$ cat config.mk
export PLATFORM = asap7
export DESIGN_NAME = mem_arbiter
export DESIGN_NICKNAME = d
export VERILOG_FILES = /design/src/rtl/mem_pkg.sv /design/src/rtl/rr_arb2.sv /design/src/rtl/mem_arbiter.sv
export SDC_FILE = /design/constraint.sdc
export NUM_CORES = 1
export LEC_CHECK = 0
export BUFFER_PORTS_ARGS = -buffer_cell BUFx3_ASAP7_75t_R
export CAP_MARGIN = 30
export CORE_ASPECT_RATIO = 0.6
export CORE_MARGIN = 2
export CORE_UTILIZATION = 25
export CORNER = TC
export DETAILED_ROUTE_END_ITERATION = 6
export GPL_TIMING_DRIVEN = 0
export HOLD_SLACK_MARGIN = 5.0
export PLACE_DENSITY = 0.48
export SLEW_MARGIN = 20
export SYNTH_ARGS = -nofsm -noshare
export SYNTH_HDL_FRONTEND = slang
export SYNTH_SLANG_ARGS = --single-unit
$ cat constraint.sdc
# times in ps, capacitances in fF
create_clock -name clk -period 320 [get_ports clk]
set_clock_uncertainty 5 [all_clocks]
set_input_delay 16 -clock clk [delete_from_list [all_inputs] [get_ports clk]]
set_output_delay 16 -clock clk [all_outputs]
set_load 2 [all_outputs]
$ cat src/rtl/mem_pkg.sv
// rtl/mem_pkg.sv - shared types and constants for the memory arbiter
//
// Purpose: FSM state encoding, bus-owner enum and the default access timeout
//          shared by mem_arbiter and rr_arb2.
// Ports:   none (package).

package mem_pkg;

    typedef enum logic [1:0] {
        IDLE   = 2'd0,
        ADDR   = 2'd1,
        ACCESS = 2'd2,
        DONE   = 2'd3
    } state_t;

    typedef enum logic {
        FETCH = 1'b0,
        DATA  = 1'b1
    } owner_t;

    localparam int TIMEOUT_DEFAULT = 15;
    localparam int CNT_W           = 8;

endpackage

$ cat src/rtl/rr_arb2.sv
// rtl/rr_arb2.sv - two-input round-robin selector
//
// Purpose: picks one of two requesters; on a tie the one that was not
//          granted last wins.
// Ports:   req  - request vector, [0] = fetch, [1] = data
//          last - owner of the most recently completed transaction
//          gnt  - one-hot selection (zero when nothing requests)

module rr_arb2
    import mem_pkg::*;
(
    input  logic [1:0] req,
    input  owner_t     last,
    output logic [1:0] gnt
);

    always_comb begin
        gnt = 2'b00;
        if (req == 2'b11) begin
            gnt = (last == FETCH) ? 2'b10 : 2'b01;
        end else begin
            gnt = req;
        end
    end

endmodule

$ cat src/rtl/mem_arbiter.sv
// rtl/mem_arbiter.sv - fetch/data memory arbiter with timeout
//
// Purpose: arbitrates a fetch and a data requester onto one memory port,
//          drives the MAR/MDR strobes and aborts an access that waits too
//          long for the memory ready signal.
// Ports:   clk, rst_n                  - clock, async active-low reset
//          f_req/f_we/f_addr           - fetch request (read-only, f_we ignored)
//          d_req/d_we/d_addr/d_wdata   - data request
//          f_gnt/d_gnt                 - accept pulse (combinational in IDLE)
//          f_done/d_done               - completion pulse
//          err                         - timeout pulse to the current owner
//          rdata                       - read result, held until next read
//          MAR, MDR_OUT                - registered address / write data
//          MDR_IN, R                   - memory read data and ready
//          LDMAR, LDMDR, GATEMDR,
//          MEM_EN, R_W                 - memory control strobes

module mem_arbiter
    import mem_pkg::*;
#(
    parameter int TIMEOUT = TIMEOUT_DEFAULT,
    parameter int AW      = 16
) (
    input  logic          clk,
    input  logic          rst_n,
    input  logic          f_req,
    input  logic          d_req,
    input  logic          f_we,
    input  logic          d_we,
    input  logic [AW-1:0] f_addr,
    input  logic [AW-1:0] d_addr,
    input  logic [AW-1:0] d_wdata,
    output logic          f_gnt,
    output logic          d_gnt,
    output logic          f_done,
    output logic          d_done,
    output logic          err,
    output logic [AW-1:0] rdata,
    output logic [AW-1:0] MAR,
    output logic [AW-1:0] MDR_OUT,
    input  logic [AW-1:0] MDR_IN,
    output logic          LDMAR,
    output logic          LDMDR,
    output logic          GATEMDR,
    output logic          MEM_EN,
    output logic          R_W,
    input  logic          R
);

    // Counter value seen in the last ACCESS cycle allowed before aborting.
    localparam logic [CNT_W-1:0] TO_LAST = CNT_W'(TIMEOUT - 1);

    state_t            state_q, state_d;
    owner_t            owner_q;
    owner_t            last_q;
    logic              we_q;
    logic [AW-1:0]     addr_q;
    logic [AW-1:0]     wdata_q;
    logic              err_q;
    logic [CNT_W-1:0]  cnt_q;
    logic [1:0]        sel;
    logic              timeout_hit;

    // f_we is intentionally unused: fetches are always reads.
    logic              unused_f_we;
    assign unused_f_we = f_we;

    rr_arb2 u_rr (
        .req  ({d_req, f_req}),
        .last (last_q),
        .gnt  (sel)
    );

    assign timeout_hit = (cnt_q >= TO_LAST);

    always_ff @(posedge clk or negedge rst_n) begin
        if (!rst_n) begin
            state_q <= IDLE;
        end else begin
            state_q <= state_d;
        end
    end

    always_comb begin
        state_d = state_q;
        f_gnt   = 1'b0;
        d_gnt   = 1'b0;
        f_done  = 1'b0;
        d_done  = 1'b0;
        err     = 1'b0;
        LDMAR   = 1'b0;
        LDMDR   = 1'b0;
        GATEMDR = 1'b0;
        MEM_EN  = 1'b0;
        R_W     = 1'b0;
        case (state_q)
            IDLE: begin
                if (|sel) begin
                    state_d = ADDR;
                end
                // A request held through reset must not show a grant.
                f_gnt = sel[0] & rst_n;
                d_gnt = sel[1] & rst_n;
            end
            ADDR: begin
                LDMAR   = 1'b1;
                state_d = ACCESS;
            end
            ACCESS: begin
                MEM_EN = 1'b1;
                R_W    = we_q;
                if (R) begin
                    LDMDR   = ~we_q;
                    state_d = DONE;
                end else if (timeout_hit) begin
                    state_d = DONE;
                end
            end
            DONE: begin
                if (err_q) begin
                    err = 1'b1;
                end else if (owner_q == DATA) begin
                    d_done = 1'b1;
                end else begin
                    f_done = 1'b1;
                end
                GATEMDR = ~err_q & ~we_q;
                state_d = IDLE;
            end
            default: state_d = IDLE;
        endcase
    end

    always_ff @(posedge clk or negedge rst_n) begin
        if (!rst_n) begin
            owner_q <= FETCH;
            last_q  <= FETCH;
            we_q    <= 1'b0;
            addr_q  <= '0;
            wdata_q <= '0;
            err_q   <= 1'b0;
            cnt_q   <= '0;
            MAR     <= '0;
            MDR_OUT <= '0;
            rdata   <= '0;
        end else begin
            case (state_q)
                IDLE: begin
                    if (|sel) begin
                        owner_q <= sel[1] ? DATA : FETCH;
                        we_q    <= sel[1] & d_we;
                        addr_q  <= sel[1] ? d_addr : f_addr;
                        wdata_q <= d_wdata;
                        err_q   <= 1'b0;
                        cnt_q   <= '0;
                    end
                end
                ADDR: begin
                    MAR   <= addr_q;
                    cnt_q <= '0;
                    if (we_q) begin
                        MDR_OUT <= wdata_q;
                    end
                end
                ACCESS: begin
                    // Saturating wait counter.
                    if (cnt_q != {CNT_W{1'b1}}) begin
                        cnt_q <= cnt_q + 1'b1;
                    end
                    if (R) begin
                        if (!we_q) begin
                            rdata <= MDR_IN;
                        end
                    end else if (timeout_hit) begin
                        err_q <= 1'b1;
                    end
                end
                DONE: begin
                    last_q <= owner_q;
                end
                default: ;
            endcase
        end
    end

endmodule
Word level (Yosys, flattened, before mapping) --
Cells that the tools add are included.
Word-level totals: flip-flop bits (word level) 94, latch bits 0, memory bits (writable) 0, memory bits (read-only) 0, logic and storage cells 70, memories 0
Operators by class: add/subtract/negate cells 1, multiply operators 0, div/mod/pow operators 0, magnitude comparators 1, equal/unequal tests 10, shift-type cells 0, muxes and demuxes 31, bitwise gates (word level) 6, reductions and logical operators 10
Operators with widths (number):
- case mux 8 bit (3 select lines) | 1
- 2-to-1 mux 1 bit | 20
- 2-to-1 mux 16 bit | 1
- 2-to-1 mux 8 bit | 2
- 2-to-1 mux 2 bit | 5
- adder 8 x 1 -> 8 bit (second input constant) | 1
- >= comparator 8 x 4 -> 1 bit (second input constant) | 1
- inequality test 2 bit (second input constant) | 4
- inequality test 8 bit (second input constant) | 1
- case mux 2 bit (4 select lines) | 1
- equality test 2 bit (second input constant) | 3
- AND reduction 2 bit | 3
- AND reduction 3 bit | 2
- AND 1 bit | 4
- AND reduction 4 bit | 1
- inequality test 3 bit (second input constant) | 1
- nonzero test 3 bit | 1
- equality test 2 x 1 -> 1 bit (second input constant) | 1
- logical NOT 2 bit | 1
- inverter 1 bit | 2
- case mux 1 bit (2 select lines) | 1
- nonzero test 2 bit | 1
- OR reduction 2 bit | 1

Depth between registers and ports, before layout --
Gate-level depths: netlist (run 1).
depth after elaboration 5, mapped depth 7, mapped depth without buffers 5

Cells and area by module --
Synthesis (run 1) repeated with hierarchy kept, for this count alone.
Unflattened totals: cell total of the unflattened synthesis 435, area, all modules 65.829 µm²
Modules (own cells, without submodules):
- mem_arbiter | times used 1, cells an instance 432, area an instance 65.552 µm², sequential area each 35.634 µm²
- rr_arb2 | times used 1, cells an instance 3, area an instance 0.277 µm², sequential area each 0.000 µm²

Worst setup path before layout (run 1) --
Ideal clock, no wire load.
path type reg2reg, from reg cnt_q[1], to reg cnt_q[5], setup time 28.3 ps, arrival 261.9 ps, data required time 286.7 ps, path slack 24.9 ps, stages on the path, launching flop included 6, clock period less this slack 295.1 ps, cell sequence DFFASRHQNx1 > BUFx6f > OR5x1 > OR5x1 > OA211x2 > OAI22x1
On the way: word-level cells in the longest chain between the ends 3
Ends and longest elaborated chain:
- start: declaration | line mem_arbiter.sv:60 | logic [CNT_W-1:0] cnt_q;
- start signal: assignment | line mem_arbiter.sv:168 | cnt_q <= cnt_q + 1'b1;
- adder 8 x 1 -> 8 bit or inequality test 8 bit (tied branches) | line mem_arbiter.sv:168, mem_arbiter.sv:167
- 2-to-1 mux 8 bit or inequality test 2 bit (tied branches)
- case mux 8 bit (3 select lines) or AND reduction 3 bit (tied branches)
Several ways; a longest one is shown, not always the timed one. The select of a mux whose other input is x is not followed. A chain may end at the register's enable or synchronous reset.

Worst setup path after layout (run 1) --
from reg cnt_q[3], to reg cnt_q[2]
On the way: word-level cells in the longest chain between the ends 3
Ends and longest elaborated chain:
- inequality test 8 bit | line mem_arbiter.sv:167 | if (cnt_q != {CNT_W{1'b1}}) begin
- inequality test 2 bit (no source line)
- AND reduction 3 bit (no source line)
No other way between the ends.

==> results of run 1 <==
-- power by group through the flow --
stage / sequential (mW) / combinational, mW / clock (mW)
2_1_floorplan: 0.682 / 0.643 / 0
3_3_place_gp: 0.693 / 0.897 / 0
3_5_place_dp: 0.693 / 0.903 / 0
4_1_cts: 0.681 / 1.01 / 0.218
5_1_grt: 0.690 / 1.07 / 0.226
6_report: 0.681 / 1.01 / 0.211
-- cell type report --
type	count	area [sq um]
Inverter	64	2.83
Timing Repair Buffer	304	24.8
Buffer	26	2.00
Clock inverter	6	0.860
Fill cell	1280	154
Clock buffer	10	1.12
Sequential cell	94	35.6
Tie cell	94	4.11
Multi-Input combinational cell	254	24.4
Tap cell	90	2.62
-- layout by cell type (no fill, tap or decap), drive strengths merged, types with 3 or more instances in the layout --
master / Yosys / layout
OR4: 3 / 3
BUF: 28 / 340
AO32: 3 / 3
AO21: 48 / 48
AND3: 7 / 7
NOR2: 35 / 35
DFFASRHQN: 94 / 94
AND2: 3 / 3
OA21: 53 / 53
INV: 64 / 69
TIEHI: 1 / 94
AND4: 3 / 3
NAND2: 58 / 58
OR5: 3 / 3
OAI22: 4 / 4
OR3: 3 / 3
OAI21: 4 / 4
OA211: 22 / 22
-- worst register-to-register path: cells and delay by family, from the launching register on --
kind / cells / stage delay (ps)
and+or+nand+nor: 2 / 139
DFF: 1 / 81
AOI/OAI and AO/OA: 2 / 66
-- per-stage QoR --
| stage | instances | util [%] |
|---|---|---|
| floorplan | 534 | - |
| global placement | 751 | 32.9 |
| detailed placement | 751 | 32.9 |
| CTS | 920 | 38.1 |
| global route | 942 | 39.0 |
| finish | 942 | 39.0 |
-- final timing paths --
kind,from,endpoint,slack [ps],cells past startpoint
setup / recovery,cnt_q[3],cnt_q[2],9,4
setup reg to reg,cnt_q[3],cnt_q[2],9,4
hold / removal,rst_n,err_q,9,5
max in group asynchronous,rst_n,MDR_OUT[7],217,6
hold reg to reg,cnt_q[7],cnt_q[7],54,1
min in group clk,d_we,we_q,9,5
-- logic make-up after synthesis --
logic type,after synthesis
AOI/OAI and AO/OA,136
and+or+nand+nor,118
DFF,94
buffers and inverters,92
other,1
-- layer usage --
metal	GRT usage (%)	part of all wire, %	up-vias
M1	-	-	2151
M2	11.7	39	3067
M3	10.6	47	292
M4	2.11	7.0	104
M5	2.30	6.6	0
M6	0	0	0
M7	0	0	-
-- cell usage after synthesis (all sizes together) --
cell / number / share of area (%)
AND2: 3 / 0.40
AND3: 7 / 0.94
AND4: 3 / 0.47
AO21: 48 / 6.5
AO32: 3 / 0.54
AOI21: 2 / 0.36
BUF: 28 / 3.3
DFFASRHQN: 94 / 55
INV: 64 / 4.3
NAND2: 58 / 7.8
NAND3: 1 / 0.25
NOR2: 35 / 4.7
OA21: 53 / 8.3
OA211: 22 / 3.9
OAI21: 4 / 0.72
OAI22: 4 / 0.90
OR2: 2 / 0.27
OR3: 3 / 0.40
OR4: 3 / 0.47
OR5: 3 / 0.54
TIEHI: 1 / 0.067
-- state kept, by name (all words and copies together) (netlist names) --
signal / flops
rdata: 16
cnt_q: 8
state_q: 2
MDR_OUT: 16
owner_q: 1
MAR: 16
last_q: 1
wdata_q: 16
addr_q: 16
we_q: 1
err_q: 1
-- timing repair --
action | in CTS | in global routing
hold buffers | 154 | 21
gates resized for setup | 3 | 2
cloned | 0 | 0
setup endpoints to repair | 2 | 7
pin swaps | 0 | 1
hold endpoints to repair | 146 | 59
==> impl_results.rst, run 1 <==
.. list-table::
   :header-rows: 1

   * - Metric
     - Value
   * - Area growth syn-to-layout
     - 51.3%
   * - Clock power frac
     - 11.1%
   * - Maximum single-stage delay on the critical path
     - 81 ps
   * - Static leakage
     - 71.3 nW
   * - Number of detailed-routing iterations run before antenna repair
     - 4
   * - Internal power
     - 1.19 mW
   * - GPL Wtd Cong
     - 0.533
   * - Via density
     - 5.96
   * - Fraction of the mapped netlist area in simple logic gates
     - 16.3%
   * - Fraction of the yosys area taken by sequential cells
     - 54.8%
   * - Pre-CTS WS
     - 1.55 ps
   * - Endpoints failing setup
     - 0
   * - Inserted Clock Buffers
     - 9
   * - Number of warning messages in the yosys log
     - 1
   * - Time the final worst path needs with I/O delays and setup
     - 311 ps
   * - Max-capacitance violation count
     - 0
   * - Crit path launch type
     - flip-flop
   * - Largest delay contributor family on the critical path
     - simple AND/OR/NAND/NOR gates
   * - Unrepaired setup endpoints after global routing
     - false
   * - Share of power burned in registers
     - 35.7%
   * - Netlist cell types
     - 23
   * - Count of boundary I/O pins
     - 129
   * - Max-Slew Margin vs Limit
     - 73.2%
   * - Share of final-layout standard cells stronger than drive strength 1
     - 50.2%
   * - Crit share post-route
     - 97.1%
   * - Final Instance Area
     - 98.3 sq um
   * - Proportion of total power due to net switching
     - 37.3%
   * - Vias
     - 5614
   * - Arithmetic-cell share of the synthesized area counting full adders, half adders and majority gates
     - 0%
   * - Number of cells produced by synthesis
     - 441
   * - Clock transition time at the flip-flop clock pins of the worst setup and hold paths
     - 29 ps
   * - Standard cell core area
     - 252 sq um
   * - Number of sinks on the clock net
     - 94
   * - Wire length on M3
     - 873 um
   * - Slew Limit Fails
     - 0
   * - Status
     - finished clean
   * - Remaining global-route overflow
     - 0
   * - Cell area after technology mapping
     - 65.0 sq um
   * - Post-CTS Setup Bufs
     - 0
   * - Wire length of the first global-routing pass
     - 2.83 mm
   * - Number of buffers and inverters on the critical path
     - 0
   * - Fin worst setup slack
     - 9.20 ps
   * - Area of the die
     - 409 sq um
   * - Compound-cell area share of the yosys netlist
     - 21.2%
   * - Critical path data required time
     - 363 ps
   * - Routed length on M4
     - 129 um
   * - Post-layout net count
     - 918
   * - Final TNS setup
     - 0 ps
   * - Mean routed wirelength per cell
     - 1.96 um
   * - Post-synthesis xor/xnor area fraction
     - 0%
   * - Number of core rows
     - 45
   * - Detailed Place HPWL
     - 1.30 mm
   * - Tightest Pin Transition
     - 85.9 ps
   * - Height of the chip
     - 16.5 um
   * - Combinational family with the most area after synthesis
     - compound AO/OA/AOI/OAI gates
   * - Wl on M2
     - 721 um
   * - Number of failing hold endpoints at the final stage
     - 0
   * - Net Sw Power
     - 711 uW
   * - Antenna diodes
     - 0
   * - Clock root buffer
     - BUFx4
   * - Count of buffers from port buffering
     - 127
   * - DRC violations left
     - 0
   * - Number of antenna-violating nets in the routed design
     - 0
   * - Part of the power in combinational logic
     - 53.2%
   * - Seq cells post-synth
     - 94
   * - Cell-by-cell trace of the critical path
     - OR5x2 > OR5x1 > OA211x2 > OAI21x1
   * - Depth of the CTS H-tree
     - 3
   * - Power Dens Cells
     - 19400 nW/um^2
   * - Count of routing violations after the opening detailed-route iteration
     - 118
   * - Worst setup path category
     - flip-flop to flip-flop
   * - Placed cell area
     - 82.8 sq um
   * - Largest voltage drop on the vdd net
     - 5.46 mV
   * - Largest fanout on the critical path
     - 7
   * - Synth Area per Inst
     - 0.147 sq um
   * - Horizontal extent of the die
     - 24.8 um
   * - Worst hold slack after final layout
     - 8.73 ps
   * - Slowest-stage cell, CP
     - DFFASRHQNx1
   * - Type of destination of the critical path
     - flip-flop
   * - Number of global-route vias before repair
     - 5431
   * - GRT Total Usage
     - 5.47%
   * - Largest net degree at the start of global routing
     - 79
   * - CTS tree
     - done
   * - Buffers from clock root to sink, at most
     - 2
   * - Worst hold path class
     - input port to async pin
   * - Final wirelength
     - 1.85 mm
   * - Starting Density
     - 25.8%
   * - Crit path DAT
     - 353 ps
   * - Clock Latency Late Sink
     - 69 ps
   * - Total Power
     - 1.90 mW
   * - Fmax achieved
     - 3.22 GHz
Note: power is estimated with default switching activity, not from simulation.
==> run 2, diff against run 1 <==
--- a/config.mk
+++ b/config.mk
@@ -5,6 +5,7 @@
 export SDC_FILE = /design/constraint.sdc
 export NUM_CORES = 1
 export LEC_CHECK = 0
+export ABC_AREA = 1
 export BUFFER_PORTS_ARGS = -buffer_cell BUFx3_ASAP7_75t_R
 export CAP_MARGIN = 30
 export CORE_ASPECT_RATIO = 0.6
==> run 2 against run 1 <==
Compared with the run above:
- sequential cell count unchanged
- via count down 0.68%
- routed wire length down 2.1%
- register-to-register slack better by 38 ps
- total power down 4.7%
==> impl_results.rst, run 2 <==
.. list-table::
   :header-rows: 1

   * - Metric
     - Value
   * - DRC violations left
     - 0 (unchanged)
   * - Remaining global-route overflow
     - 0 (unchanged)
   * - Internal power
     - 1.14 mW (-4.5%)
   * - Static leakage
     - 73.3 nW (+2.7%)
   * - Part of the power in combinational logic
     - 51.8% (-1.4 points)
   * - Number of global-route vias before repair
     - 5059 (-6.8%)
   * - Horizontal extent of the die
     - 24.9 um (+0.27%)
   * - Largest voltage drop on the vdd net
     - 4.85 mV (-11%)
   * - Tightest Pin Transition
     - 137 ps (+51.5 ps)
   * - CTS tree
     - done
   * - Largest net degree at the start of global routing
     - 97 (+23%)
   * - Clock Latency Late Sink
     - 69 ps (about the same)
   * - Critical path data required time
     - 299 ps (-64 ps)
   * - Share of power burned in registers
     - 36.0% (+0.3 points)
   * - Fin worst setup slack
     - 17.8 ps (+8.57 ps)
   * - Status
     - finished clean
   * - Largest fanout on the critical path
     - 8 (+1)
   * - Crit path launch type
     - flip-flop
   * - Number of warning messages in the yosys log
     - 1 (unchanged)
   * - Type of destination of the critical path
     - output pin
   * - Ys flop type
     - DFFASRHQNx1
   * - Endpoints failing setup
     - 0 (unchanged)
   * - Length in cells of the worst reg-to-reg path
     - 10 (+6)
   * - Critical R2R Launch
     - state_q[1]
   * - Unrepaired setup endpoints after global routing
     - false
   * - Count of non-filler cells in the finished layout
     - 995 (+5.6%)
   * - Vias
     - 5576 (-0.68%)
   * - Commonest cells post-synth
     - DFFASRHQNx1 (94), NOR2x1 (93), AO21x1 (85)
   * - Top cell type's share of synthesized area
     - 54.5% (-0.35 points)
   * - Post-synth ARST share
     - 100% (unchanged)
   * - Slew Limit Fails
     - 0 (unchanged)
   * - Most common cell after layout, fill and taps aside
     - BUFx2
   * - Detailed Place HPWL
     - 1.29 mm (-0.70%)
   * - Number of cells produced by synthesis
     - 446 (+1.1%)
   * - Wire length of the first global-routing pass
     - 2.71 mm (-4.2%)
   * - Worst setup path start
     - state_q[1]
   * - Via density
     - 5.60 (-6.0%)
   * - Cell with the most instances on the worst path
     - BUFx3
   * - Count of routing violations after the opening detailed-route iteration
     - 57 (-52%)
   * - Number of core rows
     - 45 (unchanged)
   * - Count of buffers from port buffering
     - 127 (unchanged)
   * - Synth Area per Inst
     - 0.147 sq um (-0.48%)
   * - Most used standard cell by instance count after synthesis
     - DFFASRHQNx1
   * - Largest delay contributor family on the critical path
     - simple AND/OR/NAND/NOR gates
   * - Max-capacitance violation count
     - 0 (unchanged)
   * - Placed Cells
     - 756 (+0.67%)
   * - Time the final worst path needs with I/O delays and setup
     - 302 ps (-8.57 ps)
   * - Clock power frac
     - 12.3% (+1.2 points)
   * - Dominant cells by area after synthesis
     - DFFASRHQNx1 (54%), NOR2x1 (12%), AO21x1 (11%), INVx1 (5.3%), OAI22x1 (3.8%)
   * - Pre-CTS WS
     - 43.0 ps (+41.4 ps)
   * - GRT Total Usage
     - 5.27% (-0.20 points)
   * - Number of failing hold endpoints at the final stage
     - 0 (unchanged)
   * - Standard cell core area
     - 253 sq um (+0.26%)
   * - Cell type contributing the most total cell area after synthesis
     - DFFASRHQNx1
   * - Buffers from clock root to sink, at most
     - 2 (unchanged)
   * - Core Util, Final
     - 40.4% (+1.3 points)
   * - Max-Slew Margin vs Limit
     - 57.1% (-16 points)
   * - Worst hold path class
     - input port to flip-flop
   * - Starting Density
     - 25.9% (+0.10 points)
   * - Final wirelength
     - 1.81 mm (-2.1%)
   * - Beginning of the worst hold path
     - d_addr[10]
   * - Maximum single-stage delay on the critical path
     - 68 ps (-13 ps)
   * - Cell area after technology mapping
     - 65.4 sq um (+0.65%)
   * - Power Dens Cells
     - 17800 nW/um^2 (-8.1%)
   * - Netlist cell types
     - 28 (+22%)
   * - Height of the chip
     - 16.5 um (+0.25%)
   * - Post-layout net count
     - 971 (+5.8%)
   * - Antenna diodes
     - 0 (unchanged)
   * - Number of buffers and inverters on the critical path
     - 3 (+3)
   * - Number of cells on the critical path
     - 5 (+1)
   * - Cell-by-cell trace of the critical path
     - BUFx3 > BUFx3 > NOR2x1 > AND3x1 > BUFx3
   * - Fraction of the yosys area taken by sequential cells
     - 54.5% (-0.35 points)
   * - Area of the die
     - 411 sq um (+0.52%)
   * - Fmax achieved
     - 3.31 GHz (+2.8%)
   * - Placed cell area
     - 83.2 sq um (+0.51%)
   * - Mean routed wirelength per cell
     - 1.82 um (-7.3%)
   * - Seq cells post-synth
     - 94 (unchanged)
   * - Worst hold slack after final layout
     - 5.97 ps (-2.76 ps)
   * - Proportion of total power due to net switching
     - 37.2% (-0.17 points)
   * - Cell depth of the worst min-delay path
     - 6
   * - Worst setup path category
     - flip-flop to output pin
   * - Crit share post-route
     - 94.4% (-2.7 points)
   * - GPL Wtd Cong
     - 0.518 (-2.9%)
   * - Clock transition time at the flip-flop clock pins of the worst setup and hold paths
     - 29 ps (about the same)
   * - Number of antenna-violating nets in the routed design
     - 0 (unchanged)
   * - Share of final-layout standard cells stronger than drive strength 1
     - 44.6% (-5.6 points)
   * - Crit path DAT
     - 281 ps (-72 ps)
   * - Area growth syn-to-layout
     - 55.9%
   * - Count of boundary I/O pins
     - 129 (unchanged)
   * - Total Power
     - 1.81 mW (-4.7%)
   * - Number of sinks on the clock net
     - 94 (unchanged)
   * - Slowest-stage cell, CP
     - DFFASRHQNx1
   * - Top library cells by usage in the layout, fill and taps aside
     - BUFx2 (230), BUFx3 (135), DFFASRHQNx1 (94), TIEHIx1 (94), NOR2x1 (93)
   * - Net Sw Power
     - 674 uW (-5.2%)
   * - Final TNS setup
     - 0 ps (unchanged)
   * - Final Instance Area
     - 102 sq um (+3.7%)
   * - Depth of the CTS H-tree
     - 3 (unchanged)
   * - Inserted Clock Buffers
     - 9 (unchanged)
   * - Clock root buffer
     - BUFx4
   * - Number of detailed-routing iterations run before antenna repair
     - 4 (unchanged)
-- run 2: cell types whose count changed in the layout (fill, tap and decap cells not counted), moves of 7 or more --
cell and delta:
OA21x2 -52, BUFx2 +32, NOR2x1 +58, OAI22x1 +13
OAI21x1 +9, OA211x2 -22, AO21x1 +37, BUFx3 +7
NAND2x1 -48, INVx1 +16
-- run 2: layout make-up --
class	instances	area, sq um
buffer	20	1.87
clock buffer	13	1.65
clock inverter	3	0.292
fill	1324	151
inverter	83	3.70
multi-input combinational	247	24.1
sequential	94	35.6
tap	90	2.62
tie	94	4.11
timing repair buffer	351	28.0
-- run 2: cell families after synthesis --
kind of cell | count (synthesis) | share of synthesized area, %
simple gates | 124 | 17.8
xor+xnor | 2 | 0.490
buf+inv | 104 | 8.65
other cells | 1 | 0.0669
compound gates | 121 | 18.5
flops | 94 | 54.5
-- run 2: worst paths after layout --
check | to | slack [ps]
min in group asynchronous | addr_q[12] | 24
min | addr_q[10] | 6
max | f_done | 18
min reg2reg | cnt_q[3] | 62
max in group asynchronous | addr_q[2] | 212
max reg2reg | rdata[8] | 47
-- run 2: power groups by stage --
| stage | clock, mW | sequential (mW) | combinational, mW |
|---|---|---|---|
| after floorplan | 0 | 0.657 | 0.531 |
| after global placement | 0 | 0.668 | 0.763 |
| after detailed placement | 0 | 0.669 | 0.768 |
| after CTS | 0.229 | 0.653 | 0.926 |
| after global routing | 0.238 | 0.662 | 0.993 |
| final | 0.223 | 0.652 | 0.939 |
-- run 2: routing by layer --
metal	routed length [um]	GRT usage, %	part of all wire, %	up-vias
M7	0	0	0	-
M6	0	0	0	0
M5	89	1.63	4.9	0
M4	183	2.77	10	71
M3	803	9.70	44	298
M2	729	11.8	40	3005
M1	-	-	-	2202
-- run 2: repair_timing --
action,CTS,global route
pin swaps,0,0
setup endpoints to repair,2,2
hold buffers,157,61
hold endpoints to repair,146,81
gates resized for setup,0,2
setup buffers,4,0
-- run 2: tightest hold or removal path, cell delays in order --
cell	delay (ps)
BUFx2	15
BUFx3	16
INVx1	6
AO21x1	18
OAI22x1	9
BUFx2	17
==> run 3, diff against run 2 <==
--- a/config.mk
+++ b/config.mk
@@ -10,12 +10,13 @@
 export CAP_MARGIN = 30
 export CORE_ASPECT_RATIO = 0.6
 export CORE_MARGIN = 2
-export CORE_UTILIZATION = 25
+export CORE_UTILIZATION = 35
 export CORNER = TC
 export DETAILED_ROUTE_END_ITERATION = 6
+export GPL_ROUTABILITY_DRIVEN = 0
 export GPL_TIMING_DRIVEN = 0
 export HOLD_SLACK_MARGIN = 5.0
-export PLACE_DENSITY = 0.48
+export PLACE_DENSITY = 0.61
 export SLEW_MARGIN = 20
 export SYNTH_ARGS = -nofsm -noshare
 export SYNTH_HDL_FRONTEND = slang
==> run 3 against run 2 <==
Compared with the run above:
- critical path depth increased by 2
- combinational power decreased by 0.5%
- total power decreased by 0.56%
- critical endpoint is now addr_q[10]
==> impl_results.rst, run 3 (synthesized netlist as in run 2, its figures left out) <==
.. list-table::
   :header-rows: 1

   * - Metric
     - Value
   * - Status
     - finished clean
   * - Worst setup path category
     - flip-flop to flip-flop
   * - Wire length on M3
     - 758 um (-5.6%)
   * - Time the final worst path needs with I/O delays and setup
     - 301 ps (-1.50 ps)
   * - Wl on M2
     - 694 um (-4.8%)
   * - Type of destination of the critical path
     - flip-flop
   * - Unrepaired setup endpoints after global routing
     - false
   * - Clock root buffer
     - BUFx4
   * - Fmax achieved
     - 3.33 GHz (+0.50%)
   * - Endpoints failing setup
     - 0 (unchanged)
   * - Height of the chip
     - 14.6 um (-12%)
   * - Mean routed wirelength per cell
     - 1.81 um (-0.26%)
   * - Number of global-route vias before repair
     - 5063 (+0.079%)
   * - Area growth syn-to-layout
     - 53.9%
   * - Antenna diodes
     - 0 (unchanged)
   * - Vias
     - 5530 (-0.82%)
   * - Count of buffers from port buffering
     - 127 (unchanged)
   * - Via density
     - 5.73 (+2.3%)
   * - Depth of the CTS H-tree
     - 3 (unchanged)
   * - Largest voltage drop on the vdd net
     - 4.55 mV (-6.2%)
   * - Critical path data required time
     - 365 ps (+66 ps)
   * - DRC violations left
     - 0 (unchanged)
   * - Share of final-layout standard cells stronger than drive strength 1
     - 43.6% (-1.0 points)
   * - Number of detailed-routing iterations run before antenna repair
     - 4 (unchanged)
   * - Placed Cells
     - 742 (-1.9%)
   * - Max-Slew Margin vs Limit
     - 71.7% (+15 points)
   * - Starting Density
     - 36.3% (+10 points)
   * - Crit share post-route
     - 94.0% (-0.47 points)
   * - Crit path DAT
     - 346 ps (+65 ps)
   * - Count of boundary I/O pins
     - 129 (unchanged)
   * - Worst setup path start
     - state_q[0]
   * - Crit path launch type
     - flip-flop
   * - Remaining global-route overflow
     - 0 (unchanged)
   * - Detailed Place HPWL
     - 1.21 mm (-6.1%)
   * - Count of non-filler cells in the finished layout
     - 965 (-3.0%)
   * - Clock Latency Late Sink
     - 68 ps (about the same)
   * - Number of sinks on the clock net
     - 94 (unchanged)
   * - Final wirelength
     - 1.75 mm (-3.3%)
   * - Beginning of the worst hold path
     - R
   * - Number of antenna-violating nets in the routed design
     - 0 (unchanged)
   * - Power Dens Cells
     - 17900 nW/um^2 (+0.75%)
   * - Number of failing hold endpoints at the final stage
     - 0 (unchanged)
   * - Critical R2R Launch
     - state_q[0]
   * - Routed length on M4
     - 233 um (+27%)
   * - Slew Limit Fails
     - 0 (unchanged)
   * - Largest fanout on the critical path
     - 16 (+8)
   * - Final TNS setup
     - 0 ps (unchanged)
   * - Worst hold path class
     - input port to flip-flop
   * - Inserted Clock Buffers
     - 9 (unchanged)
   * - Standard cell core area
     - 180 sq um (-29%)
   * - Number of core rows
     - 38 (-16%)
   * - Area of the die
     - 316 sq um (-23%)
   * - CTS tree
     - done
   * - Clock transition time at the flip-flop clock pins of the worst setup and hold paths
     - 29 ps (about the same)
   * - Horizontal extent of the die
     - 21.6 um (-13%)
   * - Static leakage
     - 72.2 nW (-1.5%)
   * - Largest net degree at the start of global routing
     - 97 (unchanged)
   * - Post-layout net count
     - 955 (-1.6%)
   * - GRT Total Usage
     - 6.54% (+1.3 points)
   * - Count of routing violations after the opening detailed-route iteration
     - 131 (+130%)
   * - Tightest Pin Transition
     - 90.6 ps (-46.8 ps)
   * - Buffers from clock root to sink, at most
     - 2 (unchanged)
   * - Wire length of the first global-routing pass
     - 2.65 mm (-2.1%)
   * - Most common cell after layout, fill and taps aside
     - BUFx2
   * - Top library cells by usage in the layout, fill and taps aside
     - BUFx2 (216), BUFx3 (133), DFFASRHQNx1 (94), TIEHIx1 (94), NOR2x1 (93)
   * - Max-capacitance violation count
     - 0 (unchanged)
run 3: cell types whose count changed in the layout (fill, tap and decap cells not counted), sizes merged:
cell,delta
CKINVDC,+1
BUF,-17
run 3: worst paths after layout:
kind | slack [ps] | depth (start not counted) | end
worst max-delay path | 19 | 7 | addr_q[10]
min in group asynchronous | 7 | 5 | MDR_OUT[4]
worst min register to register | 61 | 1 | cnt_q[3]
max in group asynchronous | 210 | 6 | addr_q[0]
worst min-delay path | 7 | 6 | err_q
worst max register to register | 19 | 7 | addr_q[10]
run 3: timing repair:
item	CTS	global route
gates resized for setup	0	0
setup buffers	4	0
hold buffers	154	50
endpoints found under the hold margin	145	118
endpoints found under the setup margin	2	2
run 3: layout make-up:
class                      count  area, sq um
fill                         917         79.4
tie                           94         4.11
tap                           76         2.22
sequential                    94         35.6
clock buffer                  12         1.44
clock inverter                 4        0.656
multi-input combinational    247         24.1
timing repair buffer         337         27.1
inverter                      83         3.70
buffer                        18         1.69
run 3: stage by stage:
step | power [mW] | worst slack, ps | utilization, % | area, sq um | hold WS (ps)
3_3_place_gp | 1.42 | 47.5 | 46.0 | 82.8 | 33.9
4_1_cts | 1.79 | 5.66 | 53.6 | 96.5 | -40.3
2_1_floorplan | 1.19 | 70.2 | - | 69.5 | -10.2
3_5_place_dp | 1.43 | 45.2 | 46.0 | 82.8 | 34.2
6_report | 1.80 | 19.3 | 55.9 | 101 | 6.95
5_1_grt | 1.88 | 5.88 | 55.9 | 101 | 5.17
run 3: routing by layer:
layer	track usage (%)	up-vias
M2	15.5	2945
M4	3.64	67
M5	1.43	2
M1	-	2170
M6	0	0
M3	11.7	346
M7	0	-
run 3: critical path, cell delays in order, from the launching register on:
cell	delay [ps]
DFFASRHQNx1	71
NAND2x1	22
NOR2x2	41
INVx2	34
BUFx2	41
AO21x1	30
OAI22x1	12
BUFx2	23
run 3: power breakdown:
group	total, mW	internal [mW]	switching [mW]
combinational	0.934	0.488	0.446
sequential	0.653	0.546	0.107
clock	0.216	0.0909	0.125
